$ cat src/rtl/pla_pkg.sv
// Shared types and sizing for the programmable AND-OR array.
// PLA_INVERT_EN appends a per-output invert mask to the configuration stream.
package pla_pkg;

   typedef enum logic [1:0] {
      UNCFG  = 2'd0,
      LOAD   = 2'd1,
      COMMIT = 2'd2,
      ACTIVE = 2'd3
   } cfg_state_e;

   function automatic int cfg_bits(input int n_in, input int n_terms, input int n_out);
`ifdef PLA_INVERT_EN
      return n_terms * n_in + n_out * n_terms + n_out;
`else
      return n_terms * n_in + n_out * n_terms;
`endif
   endfunction

endpackage

$ cat src/rtl/pla_cfg_loader.sv
// Serial configuration loader: shifts a bit stream into a shadow register and
// commits it atomically to the active mask vector.
module pla_cfg_loader
   import pla_pkg::*;
#(
   parameter int N_IN    = 6,
   parameter int N_TERMS = 4,
   parameter int N_OUT   = 2,
   parameter int CFG_W   = cfg_bits(N_IN, N_TERMS, N_OUT)
) (
   input  logic             clk,
   input  logic             rst_n,
   input  logic             cfg_start,
   input  logic             cfg_valid,
   input  logic             cfg_bit,
   output logic             cfg_ready,
   output logic             cfg_done,
   output logic             cfg_loaded,
   output logic [CFG_W-1:0] active_cfg
);

   localparam int CNT_W = $clog2(CFG_W + 1);
   localparam logic [CNT_W-1:0] LAST_IDX = CNT_W'(CFG_W - 1);

   cfg_state_e       state_q, state_d;
   logic [CNT_W-1:0] cnt_q, cnt_d;
   logic [CFG_W-1:0] shadow_q, shadow_d;
   logic [CFG_W-1:0] active_q, active_d;
   logic             ready_q, ready_d;
   logic             done_q, done_d;
   logic             loaded_q, loaded_d;

   // Next-state logic; the active copy is taken on the edge that accepts the final bit.
   always_comb begin
      state_d  = state_q;
      cnt_d    = cnt_q;
      shadow_d = shadow_q;
      active_d = active_q;
      done_d   = 1'b0;
      loaded_d = loaded_q;
      case (state_q)
         UNCFG, ACTIVE: begin
            if (cfg_start) begin
               state_d  = LOAD;
               cnt_d    = {CNT_W{1'b0}};
               shadow_d = {CFG_W{1'b0}};
            end else begin
               state_d = state_q;
            end
         end
         LOAD: begin
            if (cfg_start) begin
               cnt_d    = {CNT_W{1'b0}};
               shadow_d = {CFG_W{1'b0}};
            end else if (cfg_valid) begin
               // Shift right so the first bit received lands in bit 0.
               shadow_d = {cfg_bit, shadow_q[CFG_W-1:1]};
               if (cnt_q == LAST_IDX) begin
                  state_d  = COMMIT;
                  cnt_d    = {CNT_W{1'b0}};
                  active_d = shadow_d;
                  done_d   = 1'b1;
                  loaded_d = 1'b1;
               end else begin
                  cnt_d = cnt_q + CNT_W'(1);
               end
            end else begin
               state_d = state_q;
            end
         end
         COMMIT: begin
            state_d = ACTIVE;
         end
         default: begin
            state_d = UNCFG;
         end
      endcase
      ready_d = (state_d == LOAD);
   end

   // Loader state registers.
   always_ff @(posedge clk or negedge rst_n) begin
      if (!rst_n) begin
         state_q  <= UNCFG;
         cnt_q    <= {CNT_W{1'b0}};
         shadow_q <= {CFG_W{1'b0}};
         active_q <= {CFG_W{1'b0}};
         ready_q  <= 1'b0;
         done_q   <= 1'b0;
         loaded_q <= 1'b0;
      end else begin
         state_q  <= state_d;
         cnt_q    <= cnt_d;
         shadow_q <= shadow_d;
         active_q <= active_d;
         ready_q  <= ready_d;
         done_q   <= done_d;
         loaded_q <= loaded_d;
      end
   end

   assign cfg_ready  = ready_q;
   assign cfg_done   = done_q;
   assign cfg_loaded = loaded_q;
   assign active_cfg = active_q;

endmodule

$ cat src/rtl/pla_and_or.sv
// Field-programmable AND-OR array with a registered one-cycle evaluation stage.
// Define PLA_INVERT_EN to make each output AND-OR-INVERT under a configurable mask.
module pla_and_or
   import pla_pkg::*;
#(
   parameter int N_IN    = 6,
   parameter int N_TERMS = 4,
   parameter int N_OUT   = 2
) (
   input  logic             clk,
   input  logic             rst_n,
   input  logic             in_valid,
   input  logic [N_IN-1:0]  in_data,
   output logic             out_valid,
   output logic [N_OUT-1:0] out_data,
   input  logic             cfg_start,
   input  logic             cfg_valid,
   input  logic             cfg_bit,
   output logic             cfg_ready,
   output logic             cfg_done,
   output logic             cfg_loaded
);

   localparam int CFG_W   = cfg_bits(N_IN, N_TERMS, N_OUT);
   localparam int OR_BASE = N_TERMS * N_IN;
`ifdef PLA_INVERT_EN
   localparam int INV_BASE = OR_BASE + N_OUT * N_TERMS;
`endif

   logic [CFG_W-1:0]   active_s;
   logic [N_IN-1:0]    and_m_s;
   logic [N_TERMS-1:0] or_m_s;
   logic [N_TERMS-1:0] term_s;
   logic [N_OUT-1:0]   eval_s;

   logic               out_valid_q, out_valid_d;
   logic [N_OUT-1:0]   out_data_q, out_data_d;

   pla_cfg_loader #(
      .N_IN    (N_IN),
      .N_TERMS (N_TERMS),
      .N_OUT   (N_OUT),
      .CFG_W   (CFG_W)
   ) u_loader (
      .clk        (clk),
      .rst_n      (rst_n),
      .cfg_start  (cfg_start),
      .cfg_valid  (cfg_valid),
      .cfg_bit    (cfg_bit),
      .cfg_ready  (cfg_ready),
      .cfg_done   (cfg_done),
      .cfg_loaded (cfg_loaded),
      .active_cfg (active_s)
   );

   // Product terms and OR plane; an empty AND mask disables its term.
   always_comb begin
      and_m_s = {N_IN{1'b0}};
      or_m_s  = {N_TERMS{1'b0}};
      term_s  = {N_TERMS{1'b0}};
      eval_s  = {N_OUT{1'b0}};
      for (int t = 0; t < N_TERMS; t++) begin
         and_m_s   = active_s[t*N_IN +: N_IN];
         term_s[t] = (|and_m_s) & ((in_data & and_m_s) == and_m_s);
      end
      for (int o = 0; o < N_OUT; o++) begin
         or_m_s    = active_s[OR_BASE + o*N_TERMS +: N_TERMS];
         eval_s[o] = |(term_s & or_m_s);
      end
`ifdef PLA_INVERT_EN
      eval_s = eval_s ^ active_s[INV_BASE +: N_OUT];
`endif
   end

   // Output stage; data holds its last value while no input is valid.
   always_comb begin
      out_valid_d = in_valid;
      if (in_valid) begin
         out_data_d = eval_s;
      end else begin
         out_data_d = out_data_q;
      end
   end

   // Output registers.
   always_ff @(posedge clk or negedge rst_n) begin
      if (!rst_n) begin
         out_valid_q <= 1'b0;
         out_data_q  <= {N_OUT{1'b0}};
      end else begin
         out_valid_q <= out_valid_d;
         out_data_q  <= out_data_d;
      end
   end

   assign out_valid = out_valid_q;
   assign out_data  = out_data_q;

endmodule

$ cat config.mk
export PLATFORM = ihp-sg13g2
export DESIGN_NAME = pla_and_or
export DESIGN_NICKNAME = d
export VERILOG_FILES = /design/src/rtl/pla_pkg.sv /design/src/rtl/pla_cfg_loader.sv /design/src/rtl/pla_and_or.sv
export SDC_FILE = /design/constraint.sdc
export NUM_CORES = 1
export LEC_CHECK = 0
export ABC_AREA = 1
export CAP_MARGIN = 40
export CORE_MARGIN = 22
export CORE_UTILIZATION = 45
export DETAILED_ROUTE_END_ITERATION = 6
export DONT_BUFFER_PORTS = 1
export GPL_ROUTABILITY_DRIVEN = 0
export RECOVER_POWER = 100
export SYNTH_ARGS = -nofsm -noshare
export SYNTH_HDL_FRONTEND = slang
export SYNTH_HIERARCHICAL = 1
export SYNTH_SLANG_ARGS = --single-unit
$ cat constraint.sdc
create_clock -name clk -period 1 [get_ports clk]
set_clock_uncertainty 0.1 [all_clocks]
set_input_delay 0.05 -clock clk [delete_from_list [all_inputs] [get_ports clk]]
set_output_delay 0.05 -clock clk [all_outputs]
set_load 0.02 [all_outputs]
==> results of run 1 <==
placed cells by master, fill, tap and decap left out, drive strengths merged:
| cell type | count |
|---|---|
| nor2 | 40 |
| dlygate4sd3 | 9 |
| nor3 | 3 |
| nand3b | 1 |
| o21ai | 3 |
| nand2b | 3 |
| nand2 | 122 |
| nand3 | 12 |
| a21oi | 73 |
| nor2b | 15 |
| inv | 59 |
| dfrbpq | 77 |
| buf | 89 |
worst paths after layout:
check                                           to  slack, ps           startpoint  cells after the start
min in group clk                       out_data[1]         20           in_data[2]                      7
max in group asynchronous   u_loader/active_cfg[9]       1020                rst_n                      0
setup reg to reg           u_loader/active_cfg[23]        -30  u_loader/state_q[0]                      8
hold reg to reg                  u_loader/cnt_q[5]        180    u_loader/cnt_q[5]                      1
setup / recovery           u_loader/active_cfg[23]        -30  u_loader/state_q[0]                      8
hold / removal                   u_loader/cnt_q[2]       -280                rst_n                      0
sequential cells by signal (all words and copies together), names as in the netlist:
| register | cells |
|---|---|
| out_data | 2 |
| out_valid | 1 |
| u_loader/active_cfg | 32 |
| u_loader/cfg_done | 1 |
| u_loader/cfg_loaded | 1 |
| u_loader/cfg_ready | 1 |
| u_loader/cnt_q | 6 |
| u_loader/shadow_q | 31 |
| u_loader/state_q | 2 |
stage by stage:
| stage | setup TNS (ps) | hold WS, ps | utilization, % |
|---|---|---|---|
| 3_5_place_dp | -4550 | -17.1 | 49.3 |
| 2_1_floorplan | -1860 | -17.8 | - |
| 4_1_cts | -360 | -269 | 56.2 |
| 3_3_place_gp | -2490 | -17.1 | 49.3 |
| 5_1_grt | -4820 | -298 | 58.9 |
| 6_report | -556 | -283 | 58.9 |
routing by layer:
metal	wire [um]	up-vias	global-route usage, %
Metal3	4910	37	9.77
Metal5	0	-	0
Metal4	212	0	0.0171
Metal2	6000	1287	13.8
Metal1	-	1527	-
cell families after synthesis:
group / count (synthesis)
buf+inv: 72
flops: 77
simple gates: 196
compound gates: 76
power groups by stage:
stage	logic (mW)	clock network, mW	registers, mW
final	0.402	2.20	4.46
after global routing	0.443	2.36	4.47
after CTS	0.329	2.25	4.45
after detailed placement	0.264	0	4.48
after global placement	0.258	0	4.48
after floorplan	0.170	0	4.46
synthesized netlist by cell type:
| library cell | number |
|---|---|
| inv_2 | 11 |
| inv_1 | 45 |
| nor3_1 | 2 |
| nor3_2 | 1 |
| nor2b_1 | 6 |
| o21ai_1 | 3 |
| nor2_2 | 22 |
| nand2_1 | 117 |
| nand2_2 | 5 |
| buf_2 | 3 |
| nand3_1 | 12 |
| dfrbpq_1 | 77 |
| nand2b_1 | 3 |
| nand3b_1 | 1 |
| buf_1 | 13 |
| a21oi_2 | 5 |
| nor2_1 | 18 |
| a21oi_1 | 68 |
| nor2b_2 | 9 |
layout make-up:
class                      count  area (sq um)  area share (%)
sequential                    77          3780            45.4
inverter                      56           328            3.95
timing repair buffer          69          1200            14.4
multi-input combinational    272          2510            30.2
clock inverter                 3          16.3           0.196
clock buffer                  29           479            5.76
repair_timing:
item | CTS | global route
gates resized for setup | 41 | 45
pin swaps | 4 | 3
hold buffers | 8 | 1
setup endpoints to repair | 72 | 69
setup buffers | 7 | 0
hold endpoints to repair | 101 | 78
==> metrics, run 1 <==
max incr delay on CP=210 ps; Vias=2851; tap cells=0; Combinational Power Share=5.7%; Yosys top cell area share=57.5%; area of the die=27100 sq um; worst path required time=1130 ps; max-fanout violation count=1; CTS tree=done; fin nets=505; H-Tree Depth=4; Overflow after GRT=0; Hold WC Path Type=in -> async; Mapped Cells=421; Power Dens Cells=850 nW/um^2; Die X=165 um; Max-slew headroom=92.3%; DR iter-0 viols=72; largest net degree at the start of global routing=78; Post-Syn Area=6560 sq um; simple-gate portion of the synthesized area=24.8%; Initial DRT Pass Iterations=4; CORE AREA=14100 sq um; Mapped Nets=433; critical path cell sequence=inv_2 > nor3_2 > nand2_2 > nor2_2 > buf_8 > buf_2 > nand2_1 > nand2_1; Filler cells=725; syn_area_per_cell=15.6 sq um; diodes inserted=0; Pleak=430 nW; hpwl dp=7470 um; remaining antenna violation count=0; total CTS buffers=17; Final Hold Vio Count=77; mux contribution to synthesized area=0%; CP most frequent cell=nand2_1; measured slew at the worst slew-check pin=194 ps; Tot Pwr=7.07 mW; worst-path maximum fanout=8; Area Growth Syn to Fin=26.7%; Slew Limit Fails=0; cell internal pwr=5.93 mW; worst-case vdd ir drop=12300 uV; Area contributors post-synth=dfrbpq_1 (57%), nand2_1 (13%), a21oi_1 (9.4%); failing checks=negative hold slack, max-fanout violations, negative setup slack; vias in the first global route=2972; port bufs=0; worst skew pair latency=340 ps; wire per inst=22.0 um; Max-cap violations=0; cell family with most CP delay=simple AND/OR/NAND/NOR gates; final worst slack=-33.2 ps; Worst Path Arrival=1160 ps; initial antenna violation count=0; Crit Path Class=reg -> reg; Setup WS pre-CTS=-104 ps; Flop pwr share=63.1%; # rows=31; slowest CP cell=dfrbpq_2; die height=165 um; final non-filler cell total=506; final setup fails=46; register bit total from synthesis=77; Startpoint Class=flip-flop; Critical Path Sink Type=flip-flop; synth unique cells=19; xor and xnor area share after synthesis=0%; drt total wl=11100 um; gr usage total=5.79%; Clock power frac=31.2%; period utilisation layout=103%; Synth area leader=dfrbpq_1; Residual DRC=0; hold slack final=-283 ps; CTS Sinks=77; first-pass GRT wire length=17600 um; initial core utilization=46.5%; Vias/cell=5.63; largest family of logic cells by synthesized area=simple AND/OR/NAND/NOR gates; clock transition at the registers of the reported paths=30 ps; share of layout cells above drive strength 1=29.8%; Clock Path Buffers=2; RSZ-0062 raised after global routing=yes; CTS Root Cell=buf_4; min Tclk post-route=1030 ps; Peak Freq=968 MHz; synth warn=4; Net Sw Frac=16.1%; switching pwr=1.14 mW; Top Ports=18; sequential area share after synthesis=57.5%; post-route cell area=8320 sq um; buffer and inverter count on the worst path=3; post-synthesis compound-gate area fraction=10.9%; DP Cell Count=459; placement-stage cell area=6960 sq um; status=finished with violations
No activity file was read; power rests on OpenSTA's default activity.
==> run 2: changes to the inputs <==
Settings changed: ABC_AREA 1 to default, CORE_UTILIZATION 45 to 25, GPL_ROUTABILITY_DRIVEN 0 to default.
==> run 2 against run 1 <==
Against the previous run:
- the flow still finishes with violations (negative hold slack, max-fanout violations, negative setup slack)
- critical path depth fell by 2
- maximum frequency fell by 12%
- via count fell by 12%
- first-iteration DRC count rose by 40%
- die area rose by 52%
- wire length fell by 1.5%
- critical path type unchanged
- largest cell class unchanged
- largest power group unchanged
==> metrics, run 2 <==
port bufs=0 (unchanged); Slew Limit Fails=0 (unchanged); Area contributors post-synth=dfrbpq_1 (60%), nand2_1 (8.3%), mux2_1 (8.1%) (was dfrbpq_1 (57%), nand2_1 (13%), a21oi_1 (9.4%)); final non-filler cell total=420 (was 506); hold slack final=-224 ps (was -283 ps); Startpoint Class=flip-flop (unchanged); Hold-fix buffers, CTS=3 (was 8); slowest CP cell=or4_1 (was dfrbpq_2); top cells by count, synth=dfrbpq_1 (77), nand2_1 (72), o21ai_1 (36) (was nand2_1 (117), dfrbpq_1 (77), a21oi_1 (68)); drt total wl=11000 um (was 11100 um); fin nets=419 (was 505); Max-cap violations=0 (unchanged); Pleak=1090 nW (was 430 nW); initial core utilization=25.7% (was 46.5%); die height=203 um (was 165 um); placement-stage cell area=6880 sq um (was 6960 sq um); synth unique cells=26 (was 19); remaining antenna violation count=0 (unchanged); tap cells=0 (unchanged); Initial DRT Pass Iterations=4 (unchanged); Main synth FF type=dfrbpq_1 (unchanged); Vias/cell=5.98 (was 5.63); critical path cell sequence=and3_2 > nand3_1 > or4_1 > buf_4 > buf_4 > mux2_1 (was inv_2 > nor3_2 > nand2_2 > nor2_2 > buf_8 > buf_2 > nand2_1 > nand2_1); Register Area=3780 sq um (about the same); share of layout cells above drive strength 1=17.1% (was 29.8%); post-route cell area=8060 sq um (was 8320 sq um); Metal3 WL post-DR=4540 um (was 4910 um); cell family with most CP delay=simple AND/OR/NAND/NOR gates (unchanged); max reg flops=32 (unchanged); Critical Path Sink Type=flip-flop (unchanged); Worst Path Arrival=1250 ps (was 1160 ps); Metal4 WL=64 um (was 212 um); worst-path maximum fanout=6 (was 8); Mapped Nets=327 (was 433); Residual DRC=0 (unchanged); CTS Root Cell=buf_8 (was buf_4); Area Growth Syn to Fin=27.8% (was 26.7%); measured slew at the worst slew-check pin=225 ps (was 194 ps); Hold WC Path Type=in -> async (unchanged); buffer and inverter count on the worst path=2 (was 3); diodes inserted=0 (unchanged); vias in the first global route=2667 (was 2972); Mapped Cells=315 (was 421); Synth area leader=dfrbpq_1 (unchanged); initial antenna violation count=0 (unchanged); hpwl dp=7410 um (was 7470 um); Peak Freq=848 MHz (was 968 MHz); clock transition at the registers of the reported paths=30 ps (about the same); Top Ports=18 (unchanged); failing checks=negative hold slack, max-fanout violations, negative setup slack (unchanged); syn_area_per_cell=20.0 sq um (was 15.6 sq um); final setup fails=74 (was 46); Filler cells=1567 (was 725); CTS Sinks=77 (unchanged); most common cell in the synthesized netlist=dfrbpq_1 (was nand2_1); Overflow after GRT=0 (unchanged); Power Dens Cells=984 nW/um^2 (was 850 nW/um^2); max incr delay on CP=190 ps (was 210 ps); area of the multi-input gates=2310 sq um (was 2510 sq um); worst path required time=1070 ps (was 1130 ps); gr usage total=3.78% (was 5.79%); Final Hold Vio Count=84 (was 77); Post-Syn Area=6310 sq um (was 6560 sq um); first-pass GRT wire length=17600 um (about the same); total CTS buffers=17 (unchanged); CTS tree=done (unchanged); # rows=41 (was 31); wire per inst=26.1 um (was 22.0 um); most common cell after layout, fill and taps aside=nand2_1 (unchanged); status=finished with violations (unchanged); Max-slew headroom=91.0% (was 92.3%); H-Tree Depth=4 (unchanged); min Tclk post-route=1180 ps (was 1030 ps); Die X=203 um (was 165 um); CP most frequent cell=buf_4 (was nand2_1); RSZ-0062 raised after global routing=yes (unchanged); sequential area share after synthesis=59.8% (was 57.5%); wl on Metal2=6360 um (was 6000 um); most frequent cells in the layout=nand2_1 (71), dfrbpq_1 (70), buf_1 (65) (was nand2_1 (102), dfrbpq_1 (74), a21oi_1 (48)); DP Cell Count=372 (was 459); synth warn=4 (unchanged); period utilisation layout=118% (was 103%); largest net degree at the start of global routing=78 (unchanged); Yosys top cell area share=59.8% (was 57.5%); DR iter-0 viols=101 (was 72); CORE AREA=24500 sq um (was 14100 sq um); worst-case vdd ir drop=12000 uV (was 12300 uV); Clock Path Buffers=2 (unchanged); Crit Path Class=reg -> reg (unchanged); Vias=2511 (was 2851); max-fanout violation count=1 (unchanged); worst skew pair latency=290 ps (was 340 ps); area of the die=41100 sq um (was 27100 sq um); final worst slack=-180 ps (was -33.2 ps); RePlAce Congestion=0.480; register bit total from synthesis=77 (unchanged)
run 2: cell count changes after synthesis, sizes merged, moves of 3 or more:
cell	delta
nor2b	+6
nand4	+6
mux2	+34
a22oi	+3
nor4	+9
o21ai	+33
a21oi	-71
inv	-49
nand2	-50
nor2	-35
a221oi	+3
run 2: logic make-up (layout without fill, tap and decap cells):
kind of cell / count (synthesis) / count (layout) / share of synthesized area, %
simple gates: 137 / 137 / 18.9
flops: 77 / 77 / 59.8
compound gates: 46 / 46 / 7.08
mux: 34 / 34 / 9.95
buf+inv: 21 / 126 / 4.29
run 2: where the power goes:
group / internal [mW] / switching, mW / total [mW]
registers: 4.18 / 0.00798 / 4.19
clock network: 2.53 / 1.04 / 3.57
logic: 0.0980 / 0.0737 / 0.172
run 2: final timing paths:
path	start	end	slack, ps	cells past startpoint
min	rst_n	u_loader/shadow_q[16]	-220	0
min in group clk	cfg_valid	u_loader/cnt_q[3]	-220	2
max	u_loader/cnt_q[2]	u_loader/active_cfg[12]	-180	6
max in group asynchronous	rst_n	u_loader/shadow_q[4]	980	0
min reg2reg	u_loader/shadow_q[1]	u_loader/shadow_q[1]	190	2
max reg2reg	u_loader/cnt_q[2]	u_loader/active_cfg[12]	-180	6
run 2: per-layer routing:
layer / vias to the layer above / GRT usage [%] / part of all wire (%)
Metal1: 1352 / - / -
Metal2: 1143 / 9.75 / 58
Metal3: 16 / 5.80 / 41
Metal4: 0 / 0 / 0.58
Metal5: - / 0 / 0
run 2: cell type report:
class	instances	share of cell area, %
timing repair buffer	87	13.3
clock buffer	29	10.4
inverter	7	0.473
multi-input combinational	217	28.6
sequential	77	47.0
clock inverter	3	0.203
run 2: timing repair:
| item | 4_1_cts | 5_1_grt |
|---|---|---|
| pin swaps | 10 | 5 |
| setup buffers | 11 | 3 |
| resized for setup | 17 | 6 |
| hold endpoints to repair | 108 | 83 |
| endpoints found under the setup margin | 73 | 75 |
run 2: metrics by stage:
| stage | setup WS (ps) | hold WS (ps) | util, % | power [mW] | setup TNS [ps] |
|---|---|---|---|---|---|
| floorplan | -223 | -17.8 | - | 4.28 | -7350 |
| global placement | -184 | -16.5 | 28.0 | 4.35 | -8630 |
| finish | -180 | -224 | 32.8 | 7.93 | -8300 |
| CTS | -198 | -236 | 32.6 | 7.98 | -8600 |
| detailed placement | -202 | -16.3 | 28.0 | 4.35 | -9140 |
| global route | -253 | -232 | 32.8 | 8.12 | -13650 |
==> run 3: changes to the inputs <==
Clock period 1 ns to 1.1 ns, I/O delays scaled along.
==> run 3 against run 2 <==
Against the previous run:
- the run still ends with negative hold slack, max-fanout violations, negative setup slack unresolved
- clock-buffer cell count shrank 1
- maximum frequency is 0.70% lower
- clock power is 9.2% lower
- via count is 1.7% lower
- core utilization increased by 0.64 points
- cell count is 6.0% lower
- sequential cell count unchanged
- die area is the same
- critical path depth unchanged
- cell area is 2.0% higher
==> metrics, run 3 (synthesized netlist as in run 2, its figures left out) <==
Worst Path Arrival=1260 ps (was 1250 ps); gr usage total=3.57% (was 3.78%); final setup fails=56 (was 74); wire per inst=27.3 um (was 26.1 um); area of the die=41100 sq um (unchanged); tap cells=0 (unchanged); Critical Path Sink Type=flip-flop (unchanged); Startpoint Class=flip-flop (unchanged); Clock power frac=44.7% (was 45.0%); cell internal pwr=6.21 mW (was 6.81 mW); port bufs=0 (unchanged); worst-path maximum fanout=8 (was 6); most frequent cells in the layout=dfrbpq_1 (73), nand2_1 (42), o21ai_1 (36) (was nand2_1 (71), dfrbpq_1 (70), buf_1 (65)); Max-slew headroom=91.9% (was 91.0%); Top Ports=18 (unchanged); DR iter-0 viols=102 (was 101); CTS Root Cell=buf_8 (unchanged); Area Growth Syn to Fin=30.3% (was 27.8%); CORE AREA=24500 sq um (unchanged); post-route setup TNS=-2840 ps (was -8300 ps); share of layout cells above drive strength 1=25.8% (was 17.1%); drt total wl=10800 um (was 11000 um); hold slack final=-216 ps (was -224 ps); hpwl dp=7230 um (was 7410 um); final non-filler cell total=395 (was 420); worst-case vdd ir drop=6950 uV (was 12000 uV); Power Dens Cells=882 nW/um^2 (was 984 nW/um^2); Metal3 WL post-DR=4660 um (was 4540 um); post-route cell area=8220 sq um (was 8060 sq um); total CTS buffers=17 (unchanged); diodes inserted=0 (unchanged); measured slew at the worst slew-check pin=202 ps (was 225 ps); worst skew pair latency=290 ps (about the same); RePlAce Congestion=0.491 (was 0.480); Max-cap violations=0 (unchanged); min Tclk post-route=1190 ps (was 1180 ps); initial antenna violation count=0 (unchanged); Metal4 WL=161 um (was 64 um); Flop pwr share=52.6% (was 52.8%); max-fanout violation count=1 (unchanged); Net Sw Frac=14.2% (was 14.1%); status=finished with violations (unchanged); largest net degree at the start of global routing=78 (unchanged); die height=203 um (unchanged); final worst slack=-88.1 ps (was -180 ps); Die X=203 um (unchanged); H-Tree Depth=4 (unchanged); Vias=2469 (was 2511); most common cell after layout, fill and taps aside=dfrbpq_1 (was nand2_1); Pleak=1090 nW (about the same); fin nets=395 (was 419); clock transition at the registers of the reported paths=30 ps (about the same); Clock Path Buffers=2 (unchanged); Hold WC Path Type=in -> async (unchanged); Final Hold Vio Count=77 (was 84); max reg flops=32 (unchanged); Slew Limit Fails=0 (unchanged); wl on Metal2=5950 um (was 6360 um); CTS Sinks=77 (unchanged); Residual DRC=0 (unchanged); remaining antenna violation count=0 (unchanged); RSZ-0062 raised after global routing=yes (unchanged); Peak Freq=842 MHz (was 848 MHz); switching pwr=1.03 mW (was 1.12 mW); placement-stage cell area=6580 sq um (was 6880 sq um); Overflow after GRT=0 (unchanged); period utilisation layout=108% (was 118%); DP Cell Count=344 (was 372); first-pass GRT wire length=16800 um (was 17600 um); initial core utilization=25.7% (unchanged); Crit Path Class=reg -> reg (unchanged); Vias/cell=6.25 (was 5.98); # rows=41 (unchanged); Initial DRT Pass Iterations=4 (unchanged); Combinational Power Share=2.7% (was 2.2%); worst path required time=1170 ps (was 1070 ps); vias in the first global route=2476 (was 2667); CTS tree=done (unchanged); failing checks=negative hold slack, max-fanout violations, negative setup slack (unchanged)
## run 3: through the flow
stage | hold slack [ps] | setup slack [ps] | power, mW | util, %
floorplan | -12.8 | -123 | 3.89 | -
global placement | -11.4 | -117 | 3.94 | 26.8
detailed placement | -11.3 | -263 | 3.94 | 26.8
CTS | -208 | -56.0 | 7.26 | 32.4
global route | -124 | -142 | 7.42 | 33.5
finish | -216 | -88.1 | 7.24 | 33.5
## run 3: repair_timing
item / CTS / global route
cloned: 0 / 0
pin swaps: 14 / 11
endpoints found under the setup margin: 64 / 72
hold endpoints to repair: 111 / 83
setup buffers: 12 / 9
resized for setup: 54 / 27
hold buffers: 4 / 1
## run 3: worst max-delay path, stage by stage (launching register included)
cell      delay (ps)
dfrbpq_2         180
and3_2           140
nand3_1           80
or4_1            210
buf_8            120
buf_16            90
mux2_2           140
## run 3: area by class of cell
| cell class | count | area, sq um |
|---|---|---|
| Timing Repair Buffer | 63 | 1140 |
| Inverter | 7 | 38.1 |
| Multi-Input combinational cell | 217 | 2410 |
| Fill cell | 1523 | 16300 |
| Clock inverter | 3 | 16.3 |
| Clock buffer | 28 | 829 |
| Sequential cell | 77 | 3780 |
## run 3: path summary, 6_finish.rpt
| path | depth (start not counted) | slack, ps | to | from |
|---|---|---|---|---|
| max | 6 | -90 | u_loader/active_cfg[3] | u_loader/cnt_q[1] |
| min | 0 | -220 | u_loader/shadow_q[30] | rst_n |
| max reg2reg | 6 | -90 | u_loader/active_cfg[3] | u_loader/cnt_q[1] |
| min reg2reg | 1 | 190 | u_loader/cnt_q[5] | u_loader/cnt_q[5] |
| max in group asynchronous | 0 | 1080 | out_valid | rst_n |
| min in group clk | 5 | 40 | u_loader/cnt_q[5] | cfg_start |
## run 3: power by group through the flow
stage          clock [mW]  sequential [mW]  combinational (mW)
6_report             3.24             3.81               0.196
3_5_place_dp            0             3.84               0.104
5_1_grt              3.41             3.81               0.209
3_3_place_gp            0             3.84               0.101
4_1_cts              3.29             3.81               0.168
2_1_floorplan           0             3.84              0.0475
## run 3: metal layers
layer   GRT usage [%]  up-vias  part of all wire (%)
Metal5              0        -                     0
Metal1              -     1299                     -
Metal3           5.62       33                    43
Metal2           9.03     1137                    55
Metal4              0        0                   1.5
